File: src/rtl/msaw_demod.sv
`default_nettype none
// +--------------------------------------------------------------------------+
// | Module   : msaw_demod                                                     |
// | Purpose  : Recovers the 8-bit modulation word M from a modulated          |
// |            sawtooth (MSAW) sample stream. The peak of each period is      |
// |            tracked, then a 20-step sequential restoring divider computes  |
// |            M = ceil(peak*128/AMP) once per period.                        |
// | Revision : 1.0  initial release                                           |
// +--------------------------------------------------------------------------+
// | Parameters                                                               |
// |   NP   generator period minus 1 (one period = NP+1 ce samples)           |
// |   AMP  unmodulated sawtooth peak, 128 < AMP <= 4095                       |
// | Ports                                                                    |
// |   clk      in   1   system clock                                         |
// |   rst_n    in   1   asynchronous active-low reset                        |
// |   ce       in   1   sample strobe for MSAW / CO_MSAW                     |
// |   MSAW     in  12   modulated sawtooth sample                             |
// |   CO_MSAW  in   1   period marker, high on the last (peak) sample         |
// |   M_est    out  8   recovered modulation word, held between updates       |
// |   M_valid  out  1   one-clock pulse when M_est / PER_ERR update           |
// |   PER_ERR  out  1   reported period length differed from NP+1             |
// |   OVR      out  1   sticky: period end seen while divider busy            |
// |   busy     out  1   divider running                                       |
// | Build option                                                             |
// |   MSAW_DEMOD_AUTOSYNC_EN : derive the period boundary from a falling     |
// |   MSAW sample instead of CO_MSAW (CO_MSAW is then ignored). A constant   |
// |   zero input never produces a boundary, so M=0 is never reported.        |
// +--------------------------------------------------------------------------+
module msaw_demod #(
  parameter int NP  = 100,
  parameter int AMP = 4000
) (
  input  logic        clk,
  input  logic        rst_n,
  input  logic        ce,
  input  logic [11:0] MSAW,
  input  logic        CO_MSAW,
  output logic [7:0]  M_est,
  output logic        M_valid,
  output logic        PER_ERR,
  output logic        OVR,
  output logic        busy
);

  localparam logic [11:0] C_AMP   = 12'(AMP);
  localparam logic [19:0] C_BIAS  = 20'(AMP - 1);  // turns floor into ceil
  localparam logic [8:0]  C_PER   = 9'(NP + 1);
  localparam logic [4:0]  C_LAST  = 5'd19;         // index of final divider step

  typedef enum logic [1:0] {
    S_SYNC = 2'd0,
    S_ACQ  = 2'd1,
    S_DIV  = 2'd2
  } state_t;

  state_t      state_q, state_d;
  logic [11:0] peak_q, peak_d;
  logic [7:0]  cnt_q, cnt_d;
  logic [7:0]  cnt_end_q, cnt_end_d;
  logic [11:0] rem_q, rem_d;
  logic [19:0] dvd_q, dvd_d;
  logic [18:0] quo_q, quo_d;
  logic [4:0]  iter_q, iter_d;
  logic [7:0]  m_est_q, m_est_d;
  logic        m_valid_q, m_valid_d;
  logic        per_err_q, per_err_d;
  logic        ovr_q, ovr_d;

  // Period-boundary dependent terms
  logic        per_end;       // this ce sample closes a period
  logic [11:0] pk;            // peak of the period being closed
  logic [7:0]  cnt_close;     // sample count of the period being closed
  logic [11:0] peak_restart;  // peak value the next period starts from
  logic [7:0]  cnt_restart;   // sample count the next period starts from

  logic [11:0] peak_max;
  logic [7:0]  cnt_inc;

  assign peak_max = (MSAW > peak_q) ? MSAW : peak_q;
  assign cnt_inc  = (cnt_q == 8'hFF) ? 8'hFF : cnt_q + 8'd1;

`ifdef MSAW_DEMOD_AUTOSYNC_EN
  logic [11:0] prev_q, prev_d;
  logic        co_msaw_unused;

  assign co_msaw_unused = CO_MSAW;
  // The falling sample is the first sample of the new period, so it is
  // excluded from the closing peak and seeds the next one.
  assign per_end      = ce && (MSAW < prev_q);
  assign pk           = peak_q;
  assign cnt_close    = cnt_q;
  assign peak_restart = MSAW;
  assign cnt_restart  = 8'd1;
  assign prev_d       = ce ? MSAW : prev_q;

  always_ff @(posedge clk or negedge rst_n) begin
    if (!rst_n) begin
      prev_q <= 12'd0;
    end else begin
      prev_q <= prev_d;
    end
  end
`else
  // The marked sample is the last (peak) sample of the closing period.
  assign per_end      = ce && CO_MSAW;
  assign pk           = peak_max;
  assign cnt_close    = cnt_inc;
  assign peak_restart = 12'd0;
  assign cnt_restart  = 8'd0;
`endif

  // One restoring-division step: shift the next dividend bit into the
  // partial remainder and subtract the divisor when it fits.
  logic [12:0] div_trial;
  logic        div_ge;
  logic [11:0] div_diff;
  logic [19:0] quo_next;

  assign div_trial = {rem_q, dvd_q[19]};
  assign div_ge    = (div_trial >= {1'b0, C_AMP});
  // Remainder after subtraction is below AMP, so 12 bits hold it exactly.
  assign div_diff  = div_trial[11:0] - C_AMP;
  assign quo_next  = {quo_q, div_ge};

  always_comb begin
    state_d   = state_q;
    peak_d    = peak_q;
    cnt_d     = cnt_q;
    cnt_end_d = cnt_end_q;
    rem_d     = rem_q;
    dvd_d     = dvd_q;
    quo_d     = quo_q;
    iter_d    = iter_q;
    m_est_d   = m_est_q;
    m_valid_d = 1'b0;
    per_err_d = per_err_q;
    ovr_d     = ovr_q;

    // Sample accumulation runs in ACQ and DIV so the next period is measured
    // while the divider works on the previous one.
    if (state_q != S_SYNC && ce && !per_end) begin
      peak_d = peak_max;
      cnt_d  = cnt_inc;
    end
    if (per_end) begin
      peak_d = peak_restart;
      cnt_d  = cnt_restart;
    end

    case (state_q)
      S_SYNC: begin
        // Partial first period is discarded.
        if (per_end) begin
          state_d = S_ACQ;
        end
      end

      S_ACQ: begin
        if (per_end) begin
          dvd_d     = {1'b0, pk, 7'd0} + C_BIAS;
          rem_d     = 12'd0;
          quo_d     = 19'd0;
          iter_d    = 5'd0;
          cnt_end_d = cnt_close;
          state_d   = S_DIV;
        end
      end

      S_DIV: begin
        rem_d = div_ge ? div_diff : div_trial[11:0];
        dvd_d = {dvd_q[18:0], 1'b0};
        quo_d = quo_next[18:0];
        // A period closing now cannot be launched; it is dropped.
        if (per_end) begin
          ovr_d = 1'b1;
        end
        if (iter_q == C_LAST) begin
          m_est_d   = (quo_next[19:8] != 12'd0) ? 8'hFF : quo_next[7:0];
          per_err_d = ({1'b0, cnt_end_q} != C_PER);
          m_valid_d = 1'b1;
          state_d   = S_ACQ;
        end else begin
          iter_d = iter_q + 5'd1;
        end
      end

      default: begin
        state_d = S_SYNC;
      end
    endcase
  end

  always_ff @(posedge clk or negedge rst_n) begin
    if (!rst_n) begin
      state_q   <= S_SYNC;
      peak_q    <= 12'd0;
      cnt_q     <= 8'd0;
      cnt_end_q <= 8'd0;
      rem_q     <= 12'd0;
      dvd_q     <= 20'd0;
      quo_q     <= 19'd0;
      iter_q    <= 5'd0;
      m_est_q   <= 8'd0;
      m_valid_q <= 1'b0;
      per_err_q <= 1'b0;
      ovr_q     <= 1'b0;
    end else begin
      state_q   <= state_d;
      peak_q    <= peak_d;
      cnt_q     <= cnt_d;
      cnt_end_q <= cnt_end_d;
      rem_q     <= rem_d;
      dvd_q     <= dvd_d;
      quo_q     <= quo_d;
      iter_q    <= iter_d;
      m_est_q   <= m_est_d;
      m_valid_q <= m_valid_d;
      per_err_q <= per_err_d;
      ovr_q     <= ovr_d;
    end
  end

  assign M_est   = m_est_q;
  assign M_valid = m_valid_q;
  assign PER_ERR = per_err_q;
  assign OVR     = ovr_q;
  assign busy    = (state_q == S_DIV);

endmodule
`default_nettype wire
File: config.mk
export PLATFORM = ihp-sg13g2
export DESIGN_NAME = msaw_demod
export DESIGN_NICKNAME = d
export VERILOG_FILES = /design/src/rtl/msaw_demod.sv
export SDC_FILE = /design/constraint.sdc
export NUM_CORES = 1
export LEC_CHECK = 0
export BUFFER_PORTS_ARGS = -buffer_cell sg13g2_buf_2
export CAP_MARGIN = 0
export CORE_ASPECT_RATIO = 1.2
export CORE_MARGIN = 24
export CORE_UTILIZATION = 45
export DETAILED_ROUTE_END_ITERATION = 10
export PLACE_DENSITY_LB_ADDON = 0.15
export REMOVE_ABC_BUFFERS = 1
export SLEW_MARGIN = 20
export SYNTH_ARGS = -nofsm -noshare
export SYNTH_HDL_FRONTEND = slang
export SYNTH_SLANG_ARGS = --single-unit
File: constraint.sdc
create_clock -name clk -period 5 [get_ports clk]
set_clock_uncertainty 0.1 [all_clocks]
set_input_delay 0.5 -clock clk [delete_from_list [all_inputs] [get_ports clk]]
set_output_delay 0.5 -clock clk [all_outputs]
set_load 0.1 [all_outputs]
Yosys cells after proc, flatten, opt, wreduce, memory -nomap -nowiden

Index checks and enable logic that the tools add are counted.

Reduce and logical (&&, ||, !) cells: 15
$lt $le $gt $ge: 2
Muxes and demuxes: 23
Eq/ne operators: 9
Add/subtract/negate cells: 4

Operator list:

| kind                   | count |
|---|---|
| $mux 12                | 5 |
| $pmux 20 s2            | 1 |
| $pmux 19 s2            | 1 |
| $mux 8                 | 4 |
| $pmux 12 s2            | 1 |
| $add 19x12->20 const B | 1 |
| $mux 20                | 1 |
| $mux 19                | 1 |
| $ge 13x12->1 const B   | 1 |
| $gt 12x12->1           | 1 |
| $reduce_bool 12->1     | 1 |
| $sub 12x12->12 const B | 1 |
| $mux 5                 | 2 |
| $pmux 5 s2             | 1 |
| $add 8x1->8 const B    | 1 |
| $eq 8x8->1 const B     | 1 |
| $ne 8x7->1 const B     | 1 |
| $reduce_and 2->1       | 4 |
| $mux 2                 | 3 |
| $ne 2x2->1 const B     | 3 |
| $pmux 2 s3             | 1 |
| $reduce_and 3->1       | 2 |
| $reduce_bool 2->1      | 3 |
| $add 5x1->5 const B    | 1 |
| 8 further kinds        | 11 |

Output and inout bits: 12
Bits in registers: 97
Bits of input ports: 16

Depth between registers and ports, before layout

Gate-level depths: netlist of run 1.

Depth in word-level cells: 5
Mapped depth: 12

Worst setup path before layout of run 1

OpenSTA, ideal clock, no wires.

Path kind: input port to flip-flop
From: in MSAW[6]
To: reg dvd_q[16]
Path slack: 3.021 ns
Data arrival time: 1.745 ns
Stages: 12
Library setup time: 0.133 ns
Cells stage by stage: buf_8 -> nor2b_1 -> or4_1 -> nor4_2 -> o21ai_1 -> o21ai_1 -> buf_2 -> mux2_1 -> buf_2 -> nand4_1 -> mux2_1 -> nand4_1

Longest elaborated chain between the ends: 5

RTL lines:

| what                   | line | text |
|---|---|---|
| start: declaration     | 36   | `input logic [11:0] MSAW,` |
| $gt 12x12->1           | 79   | `assign peak_max = (MSAW > peak_q) ? MSAW : peak_q;` |
| $mux 12 *              | 79   |  |
| $add 19x12->20 *       | 160  | `dvd_d = {1'b0, pk, 7'd0} + C_BIAS;` |
| $mux 20 *              | 159  | `if (per_end) begin` |
| $pmux 20 s2 *          | 150  | `case (state_q)` |
| end signal: assignment | 213  | `dvd_q <= dvd_d;` |
| end: declaration       | 61   | `logic [19:0] dvd_q, dvd_d;` |

Every way passes the cells marked *; elsewhere a longest branch is shown, timed or not. The select of a mux whose other input is x is not followed.
A chain may end at the register's enable or synchronous reset.

Final worst setup path of run 1

From: in MSAW[4]
To: reg dvd_q[13]

Same word-level chain as after synthesis.

==> results of run 1 <==
==> metal layers <==
layer | track usage | vias to the layer above | routed length [um]
Metal5 | 0 | - | 0
Metal4 | 0 | 0 | 465
Metal3 | 0.08878 | 69 | 6346
Metal2 | 0.1554 | 1825 | 8534
Metal1 | - | 2172 | -
==> cells by family (layout without fill, tap and decap cells) <==
logic type | after synthesis | after routing | share of synthesized area
mux | 14 | 14 | 0.02757
buf+inv | 112 | 166 | 0.08912
simple gates | 183 | 183 | 0.1786
flops | 97 | 97 | 0.5085
xor+xnor | 20 | 20 | 0.03107
compound gates | 158 | 158 | 0.1651
==> worst reg2reg max path, stage by stage (launching register included) <==
cell      delay [ns]
dfrbpq_1        0.25
nand2b_1        0.11
nand3_1         0.14
nor4_2          0.22
nand4_1         0.32
nand2_2         0.18
buf_1           0.21
mux2_1          0.23
xnor2_1         0.11
o21ai_1         0.08
==> layout make-up <==
type	count	area, um2
inverter	62	337.5
multi-input combinational	375	3761
clock inverter	15	81.65
fill	1187	10130
sequential	97	4752
timing repair buffer	72	571.5
clock buffer	17	749.3
==> cell usage after synthesis <==
library cell,n,share of area
a221oi_1,6,0.0093
or2_1,5,0.0049
buf_2,12,0.012
nor2_1,37,0.029
inv_1,62,0.036
a21oi_1,34,0.033
xor2_1,7,0.011
buf_8,5,0.013
and4_1,2,0.0031
mux2_2,2,0.0043
nor2_2,1,0.0012
and3_1,6,0.0082
nand4_1,11,0.013
nand2b_1,14,0.014
nand3_1,40,0.039
a21o_1,7,0.0095
nand2_2,1,0.0012
nand2b_2,1,0.0016
nor4_1,5,0.0058
nor2b_1,5,0.0049
buf_4,4,0.0062
and2_1,11,0.011
nor4_2,1,0.0023
dfrbpq_1,97,0.51
xnor2_1,13,0.020
a22oi_1,29,0.034
nand3b_1,5,0.0068
or3_1,4,0.0054
mux2_1,12,0.023
or4_1,2,0.0031
buf_1,29,0.023
nand2_1,28,0.022
nor3_1,4,0.0039
o21ai_1,82,0.080
==> flip-flops by register name (all words and copies together) (netlist names) <==
name and flops:
M_est 8, M_valid 1, OVR 1, PER_ERR 1, cnt_end_q 8, cnt_q 8
dvd_q 20, iter_q 5, peak_q 12, quo_q 19, rem_q 12, state_q 2
==> how the worst min path moves through the flow <==
| stage | startpoint | to | slack [ns] | cells after the start |
|---|---|---|---|---|
| after floorplan | cnt_end_q[6] | cnt_end_q[6] | 0.16 | 2 |
| after global placement | cnt_end_q[6] | cnt_end_q[6] | 0.17 | 2 |
| after detailed placement | OVR | OVR | 0.18 | 2 |
| after CTS | OVR | OVR | 0.19 | 2 |
| after global routing | OVR | OVR | 0.20 | 2 |
| final | OVR | OVR | 0.18 | 2 |
==> power by group <==
group          internal [mW]  total [mW]  switching [mW]
clock network          0.488       0.726           0.238
registers               1.43        1.55           0.120
logic                  0.216       0.608           0.392
total                   2.13        2.88           0.750
==> through the flow <==
stage / setup slack, ns / instances / cell area [um2] / hold slack [ns]
2_1_floorplan: 1.841 / 534 / 8851 / 0.1625
3_3_place_gp: 2.646 / 606 / 9422 / 0.1734
3_5_place_dp: 2.558 / 606 / 9422 / 0.1775
4_1_cts: 2.870 / 638 / 10250 / 0.1880
5_1_grt: 2.687 / 638 / 10250 / 0.2040
6_report: 2.839 / 638 / 10250 / 0.1842
==> flow_metrics.tcl, run 1 <==
set metrics [dict create \
    postCtsSetupBuffers 0 \
    wl_per_cell_um 24.05 \
    overflow 0 \
    critical-path-top-delay-family "compound AO/OA/AOI/OAI gates" \
    path_buf_inv 2 \
    syn_inst 584 \
    worstSetupPathType "input pin to flop" \
    power.density_mw_per_mm2 281.2 \
    antenna_found_initial 0 \
    drc 0 \
    fp.dieW_um 179.6 \
    violations "fanout limit" \
    layout_common_cells "dfrbpq_1, o21ai_1, inv_1, buf_1, nand3_1" \
    clock_path_buffers 2 \
    ys_seq_area_frac 0.5085 \
    worstPathArrival_ns 2.23 \
    fmax_mhz 462.7 \
    layout.nets 641 \
    layout_commonest_cell "dfrbpq_1" \
    yosysUniqueCellTypes 34 \
    taps 0 \
    cts_tree "built" \
    post-route-period-util 0.4323 \
    worst_pin_slew_ns 0.5600 \
    r2r-end "dvd_q[12]" \
    h-tree-depth 4 \
    cp-startpoint "MSAW[4]" \
    timing_hold_violations_final 0 \
    drv_fanout 1 \
    grt_pass1_vias 4219 \
    clk_pin_slew_worst_paths_ns 0.03 \
    design.core.area_mm2 0.02038 \
    ys_warn_count 1 \
    clock_sinks 97 \
    r2r_setup_slack_ns 2.93 \
    ys_ff_latch 97 \
    period_needed_ns 2.161 \
    gp_congestion 0.4766 \
    grt_setup_unrepaired "false" \
    first_iter_violations 229 \
    rr_startpoint "peak_q[8]" \
    finalSetupViolations 0 \
    syn_avg_cell_area_um2 16.00 \
    portBuffers 27 \
    ir_drop_uv 2038 \
    dieArea_mm2 0.03697 \
    cts_resized 0 \
    setup_tns_ns 0 \
    cts_hold_buf 0 \
    viasPerCell 6.373 \
    power_mw 2.883 \
    crit_path_max_incr_delay_ns 0.34 \
    diodes 0 \
    grt_pass1_wl_mm 25.58 \
    slew_headroom 0.7767 \
    gr-usage-all-layers 0.05930 \
    num_rows 41 \
    path_depth 11 \
    grt_max_degree 17 \
    initial_core_util 0.4585 \
    io_pins 28 \
    path_max_fanout 8 \
    startpoint_type "input pin" \
    numCtsBuffers 17 \
    p_leak_nw 686.2 \
    wirelength_mm 15.35 \
    clk-insertion-delay-late_ns 0.29 \
    area_growth_pct 9.707 \
    status "complete, but fails checks" \
    maxCapViolations 0 \
    rr_worst_depth 9 \
    crit_path_top_delay_cell "o21ai_1" \
    dieHeight_um 205.9 \
    ant_nets 0 \
    cp.required_ns 5.06 \
    drt-pass1-iter-count 4 \
    final_util 0.5030 \
    synthesis.area_mm2 0.009346 \
    layout-drive-gt1-share 0.07837 \
    endpoint "dvd_q[13]" \
    cts_root_buf "buf_8" \
    slew_violations 0 \
    end_kind "flop" \
    vias 4066 \
    min_path_type "flop to flop" \
    worstPathCellList "buf_2 -> nor2b_1 -> a221oi_1 -> a221oi_1 -> nor3_1 -> o21ai_1 -> nand2_2 -> buf_1 -> mux2_1 -> a21oi_1 -> o21ai_1" \
    dpl.hpwl_mm 11.52 \
]
No activity file was read; power rests on OpenSTA's default activity.
==> run 2, diff against run 1 <==
clock period = 1.8 ns   (was 5 ns; I/O delays follow)
==> run 2 against run 1 <==
Compared with the run above:
- the run still ends with fanout limit unresolved
- clock-buffer cell count unchanged
- die area unchanged
- flip-flop and latch count unchanged
- routed wire length increased by 4.3%
- core utilization increased by 2.5 points
- critical path depth unchanged
- final area increased by 5.0%
- sequential share of layout area decreased by 2.1 points
- largest power group unchanged
- clock power increased to 2.8 times the previous value
- first-iteration DRC count decreased by 3.1%
- largest cell class unchanged
==> flow_metrics.tcl, run 2 (synthesis results as in run 1) <==
set metrics [dict create \
    status "complete, but fails checks" \
    violations "fanout limit" \
    drt-pass1-iter-count 4 \
    grt_pass1_wl_mm 25.96 \
    worstSetupPathType "flop to flop" \
    h-tree-depth 4 \
    startpoint_type "flop" \
    fillers 1191 \
    clk-insertion-delay-late_ns 0.30 \
    layout.nets 697 \
    taps 0 \
    path_max_fanout 3 \
    p_switching_mw 2.133 \
    r2r-end "dvd_q[18]" \
    fp.dieW_um 179.6 \
    wirelength_mm 16.01 \
    grt_max_degree 17 \
    vias 4259 \
    numCtsBuffers 17 \
    clock_path_buffers 2 \
    cp.required_ns 1.85 \
    p_leak_nw 653.6 \
    design.core.area_mm2 0.02038 \
    power.share.combinational 0.228 \
    reg.largest.list "dvd_q (20), quo_q (19)" \
    dpl.hpwl_mm 12.38 \
    power.density_mw_per_mm2 757.2 \
    diodes 0 \
    dieArea_mm2 0.03697 \
    io_pins 28 \
    hp-start "MSAW[1]" \
    layout_common_cells "dfrbpq_1, buf_1, o21ai_1, inv_1, nand3_1" \
    p_int_mw 6.017 \
    p_clk_frac 0.248 \
    power_switching_share 0.2617 \
    post-route-period-util 0.9695 \
    overflow 0 \
    clk_pin_slew_worst_paths_ns 0.03 \
    num_rows 41 \
    slew_violations 0 \
    first_iter_violations 222 \
    r2r_setup_slack_ns 0.05 \
    fmax_mhz 573.0 \
    viasPerCell 6.137 \
    layout_commonest_cell "dfrbpq_1" \
    setup_tns_ns 0 \
    antenna_found_initial 0 \
    initial_core_util 0.4585 \
    wl_per_cell_um 23.07 \
    maxCapViolations 0 \
    grt_setup_unrepaired "true" \
    drv_fanout 1 \
    grt_pass1_vias 4321 \
    ant_nets 0 \
    period_needed_ns 1.745 \
    rr_worst_depth 11 \
    drc 0 \
    ir_drop_uv 6298 \
    regMostFlops "dvd_q" \
    seqPwrFrac 0.524 \
    cts_tree "built" \
    fin_hold_ws_ns 0.04473 \
    end_kind "flop" \
    worst_pin_slew_ns 0.2958 \
    area_growth_pct 15.18 \
    dieHeight_um 205.9 \
    gp_congestion 0.4784 \
    clock_sinks 97 \
    min_path_type "input pin to flop" \
    worstPathArrival_ns 1.80 \
    portBuffers 27 \
    layout-drive-gt1-share 0.1066 \
    rr_startpoint "peak_q[9]" \
    hold_end "peak_q[1]" \
    slew_headroom 0.8820 \
    timing_hold_violations_final 0 \
    cts_root_buf "buf_8" \
    holdPathStages 3 \
    finalSetupViolations 0 \
    gr-usage-all-layers 0.06032 \
    largest_reg_flops 20 \
]
## run 2: cell count changes in the layout (fill, tap and decap cells not counted), moves of 2 or more
cell	change
buf_1	+40
buf_2	+11
buf_4	+2
buf_8	+2
dfrbpq_1	-4
dfrbpq_2	+4
nor2b_1	-2
nor2b_2	+2
## run 2: what timing repair did
item,CTS,global route
cloned,0,0
pin swaps,0,12
setup endpoints to repair,2,16
hold endpoints to repair,1,0
gates resized for setup,1,16
hold buffers,1,0
setup buffers,0,3
## run 2: layer usage
layer	global-route usage	vias to the layer above	wire length, um
Metal1	-	2283	-
Metal4	0.001582	0	339
Metal5	0	-	0
Metal3	0.09089	66	6590
Metal2	0.1557	1910	9078
## run 2: worst max-delay path by stage
stage	start	end	slack (ns)	depth (start not counted)
floorplan	state_q[0]	dvd_q[15]	-1.36	6
global placement	MSAW[4]	dvd_q[11]	0.04	12
detailed placement	MSAW[6]	dvd_q[11]	0.003	13
CTS	peak_q[4]	dvd_q[18]	0.01	12
global route	peak_q[9]	dvd_q[18]	-0.04	11
finish	peak_q[9]	dvd_q[18]	0.05	11
## run 2: final cells by class
cell class / count / area [um2] / share of cell area
clock inverters: 15 / 81.65 / 0.007585
inverters: 62 / 337.5 / 0.03135
clock buffers: 17 / 749.3 / 0.06961
multi-input cells: 375 / 3783 / 0.3514
repair buffers: 128 / 1054 / 0.09793
flip-flops and latches: 97 / 4759 / 0.4421
## run 2: worst max-delay path: stages (launching register included)
cell      delay, ns
dfrbpq_2       0.18
nor2b_1        0.08
or4_1          0.19
nor4_2         0.17
buf_2          0.12
nand4_1        0.16
buf_2          0.13
buf_2          0.08
nand4_1        0.05
a21oi_2        0.08
xor2_1         0.11
a221oi_1       0.14
## run 2: power by group through the flow
stage | Sequential (mW) | Clock [mW] | Combinational (mW)
detailed placement | 4.30 | 0 | 1.83
floorplan | 4.48 | 0 | 1.04
global placement | 4.28 | 0 | 1.80
finish | 4.27 | 2.02 | 1.86
CTS | 4.27 | 2.07 | 1.84
global route | 4.34 | 2.14 | 2.08
## run 2: per-stage QoR
step           setup WS [ns]  power, mW  cell area [um2]    util  std cells
2_1_floorplan         -1.359      5.511             8851       -        534
3_3_place_gp         0.03541      6.076             9836  0.4826        658
3_5_place_dp        0.002543      6.131             9836  0.4826        658
4_1_cts              0.01200      8.186            10690  0.5242        691
5_1_grt             -0.03722      8.557            10760  0.5281        694
6_report             0.05495      8.151            10760  0.5281        694
==> run 3, diff against run 2 <==
clock period = 2 ns   (was 1.8 ns; I/O delays follow)
==> run 3 against run 2 <==
Compared with the run above:
- the flow still finishes with violations (fanout limit)
- critical path depth unchanged
- clock power down 9.9%
- sequential power shrank 9.6%
- register-to-register slack gained 0.11 ns
- setup slack gained 0.11 ns
- die area is the same
- largest cell class unchanged
- largest power group unchanged
- highest routed layer unchanged
==> flow_metrics.tcl, run 3 (synthesis results as in run 1) <==
set metrics [dict create \
    status "complete, but fails checks" \
    violations "fanout limit" \
    ir_drop_uv 8813 \
    cts_hold_buf 0 \
    layout_commonest_cell "dfrbpq_1" \
    maxCapViolations 0 \
    crit_path_top_delay_cell "dfrbpq_1" \
    r2r-end "dvd_q[12]" \
    gp_congestion 0.4725 \
    dpl.hpwl_mm 11.73 \
    fp.dieW_um 179.6 \
    num_rows 41 \
    clk_pin_slew_worst_paths_ns 0.03 \
    design.core.area_mm2 0.02038 \
    layout_common_cells "dfrbpq_1, o21ai_1, inv_1, buf_1, nand3_1" \
    overflow 0 \
    cp.required_ns 2.07 \
    grt_max_degree 17 \
    slew_violations 0 \
    io_pins 28 \
    seqCellArea_mm2 0.004752 \
    clk-insertion-delay-late_ns 0.30 \
    path_buf_inv 2 \
    power.density_mw_per_mm2 696.7 \
    dieHeight_um 205.9 \
    portBuffers 27 \
    drt-pass1-iter-count 4 \
    worstSetupPathType "flop to flop" \
    reg.largest.list "dvd_q (20), quo_q (19)" \
    end_kind "flop" \
    post-place-ws_ns 0.07996 \
    r2r_setup_slack_ns 0.17 \
    final_util 0.5110 \
    layout-drive-gt1-share 0.07879 \
    diodes 0 \
    hold_end "peak_q[2]" \
    first_iter_violations 217 \
    path_max_fanout 6 \
    initial_core_util 0.4585 \
    fillers 1174 \
    timing_hold_violations_final 0 \
    viasPerCell 6.333 \
    gr-usage-all-layers 0.05924 \
    cts_root_buf "buf_8" \
    antenna_found_initial 0 \
    cts_resized 0 \
    dieArea_mm2 0.03697 \
    vias 4180 \
    rr_worst_depth 11 \
    h-tree-depth 4 \
    crit_path_max_incr_delay_ns 0.24 \
    multi_input_area_mm2 0.003761 \
    worstPathCellList "nor2b_1 -> a221oi_1 -> a221oi_1 -> nor3_1 -> o21ai_1 -> buf_1 -> nand2_2 -> buf_1 -> mux2_1 -> xnor2_1 -> o21ai_1" \
    fin_hold_ws_ns 0.01658 \
    postCtsSetupBuffers 0 \
    area_growth_pct 11.45 \
    hp-start "MSAW[2]" \
    fmax_mhz 546.4 \
    drv_fanout 1 \
    clock_sinks 97 \
    startpoint_type "flop" \
    clock_path_buffers 2 \
    grt_pass1_wl_mm 25.56 \
    grt_pass1_vias 4345 \
    period_needed_ns 1.830 \
    post-route-period-util 0.9151 \
    taps 0 \
    drc 0 \
    worst_pin_slew_ns 0.4528 \
    layout.nets 663 \
    min_path_type "input pin to flop" \
    largest_reg_flops 20 \
    slew_headroom 0.8194 \
    place_inst 625 \
    wirelength_mm 15.48 \
    ant_nets 0 \
    holdPathStages 3 \
    cts_tree "built" \
    setup_ws_ns 0.1699 \
    design_area_mm2 0.01042 \
    wl_per_cell_um 23.45 \
    dpl-instance-area_mm2 0.009564 \
    numCtsBuffers 17 \
    p_leak_nw 678.5 \
    critical-path-top-delay-family "compound AO/OA/AOI/OAI gates" \
    worstPathArrival_ns 1.90 \
    finalSetupViolations 0 \
    stdcell_count 660 \
    rr_startpoint "peak_q[4]" \
    regMostFlops "dvd_q" \
]
==> run 3: cell types whose count changed in the layout (fill, tap and decap cells not counted), moves of 2 or more <==
cell      before  now
dfrbpq_2       4    0
nor2b_1        3    5
buf_2         38   29
buf_8          3    1
buf_4          2    0
nor2b_2        2    0
buf_1         85   65
dfrbpq_1      93   97
==> run 3: area by class of cell <==
| class | instances | share of cell area |
|---|---|---|
| Inverter | 62 | 0.03240 |
| Multi-Input combinational cell | 375 | 0.3611 |
| Sequential cell | 97 | 0.4562 |
| Clock inverter | 15 | 0.007838 |
| Clock buffer | 17 | 0.07194 |
| Timing Repair Buffer | 94 | 0.07055 |
==> run 3: routing by layer <==
metal | vias to the layer above | global-route usage | routed length, um
Metal1 | 2212 | - | -
Metal2 | 1905 | 0.1512 | 8729
Metal3 | 63 | 0.09185 | 6487
Metal5 | - | 0 | 0
Metal4 | 0 | 0 | 259
==> run 3: how the worst max path moves through the flow <==
stage	startpoint	endpoint	slack, ns	cells past startpoint
after CTS	peak_q[4]	dvd_q[18]	0.17	10
final	peak_q[4]	dvd_q[12]	0.17	11
after global placement	MSAW[4]	dvd_q[18]	0.11	11
after floorplan	state_q[0]	dvd_q[15]	-1.16	6
after global routing	peak_q[4]	dvd_q[18]	-0.02	10
after detailed placement	MSAW[4]	dvd_q[18]	0.08	11
==> run 3: worst reg2reg max path, stage by stage, from the launching register on <==
cell      delay, ns
dfrbpq_1       0.24
nor2b_1        0.07
a221oi_1       0.15
a221oi_1       0.12
nor3_1         0.13
o21ai_1        0.16
buf_1          0.11
nand2_2        0.03
buf_1          0.16
mux2_1         0.23
xnor2_1        0.12
o21ai_1        0.08
==> run 3: power by group <==
part,switching [mW],internal [mW],total (mW)
Combinational,1.01,0.566,1.58
Sequential,0.288,3.57,3.86
Clock,0.602,1.22,1.82
==> run 3: metrics by stage <==
step / setup TNS, ns / total power [mW]
after floorplan: -41.01 / 4.960
after global placement: 0 / 5.417
after detailed placement: 0 / 5.461
after CTS: 0 / 7.310
after global routing: -0.01515 / 7.631
final: 0 / 7.257
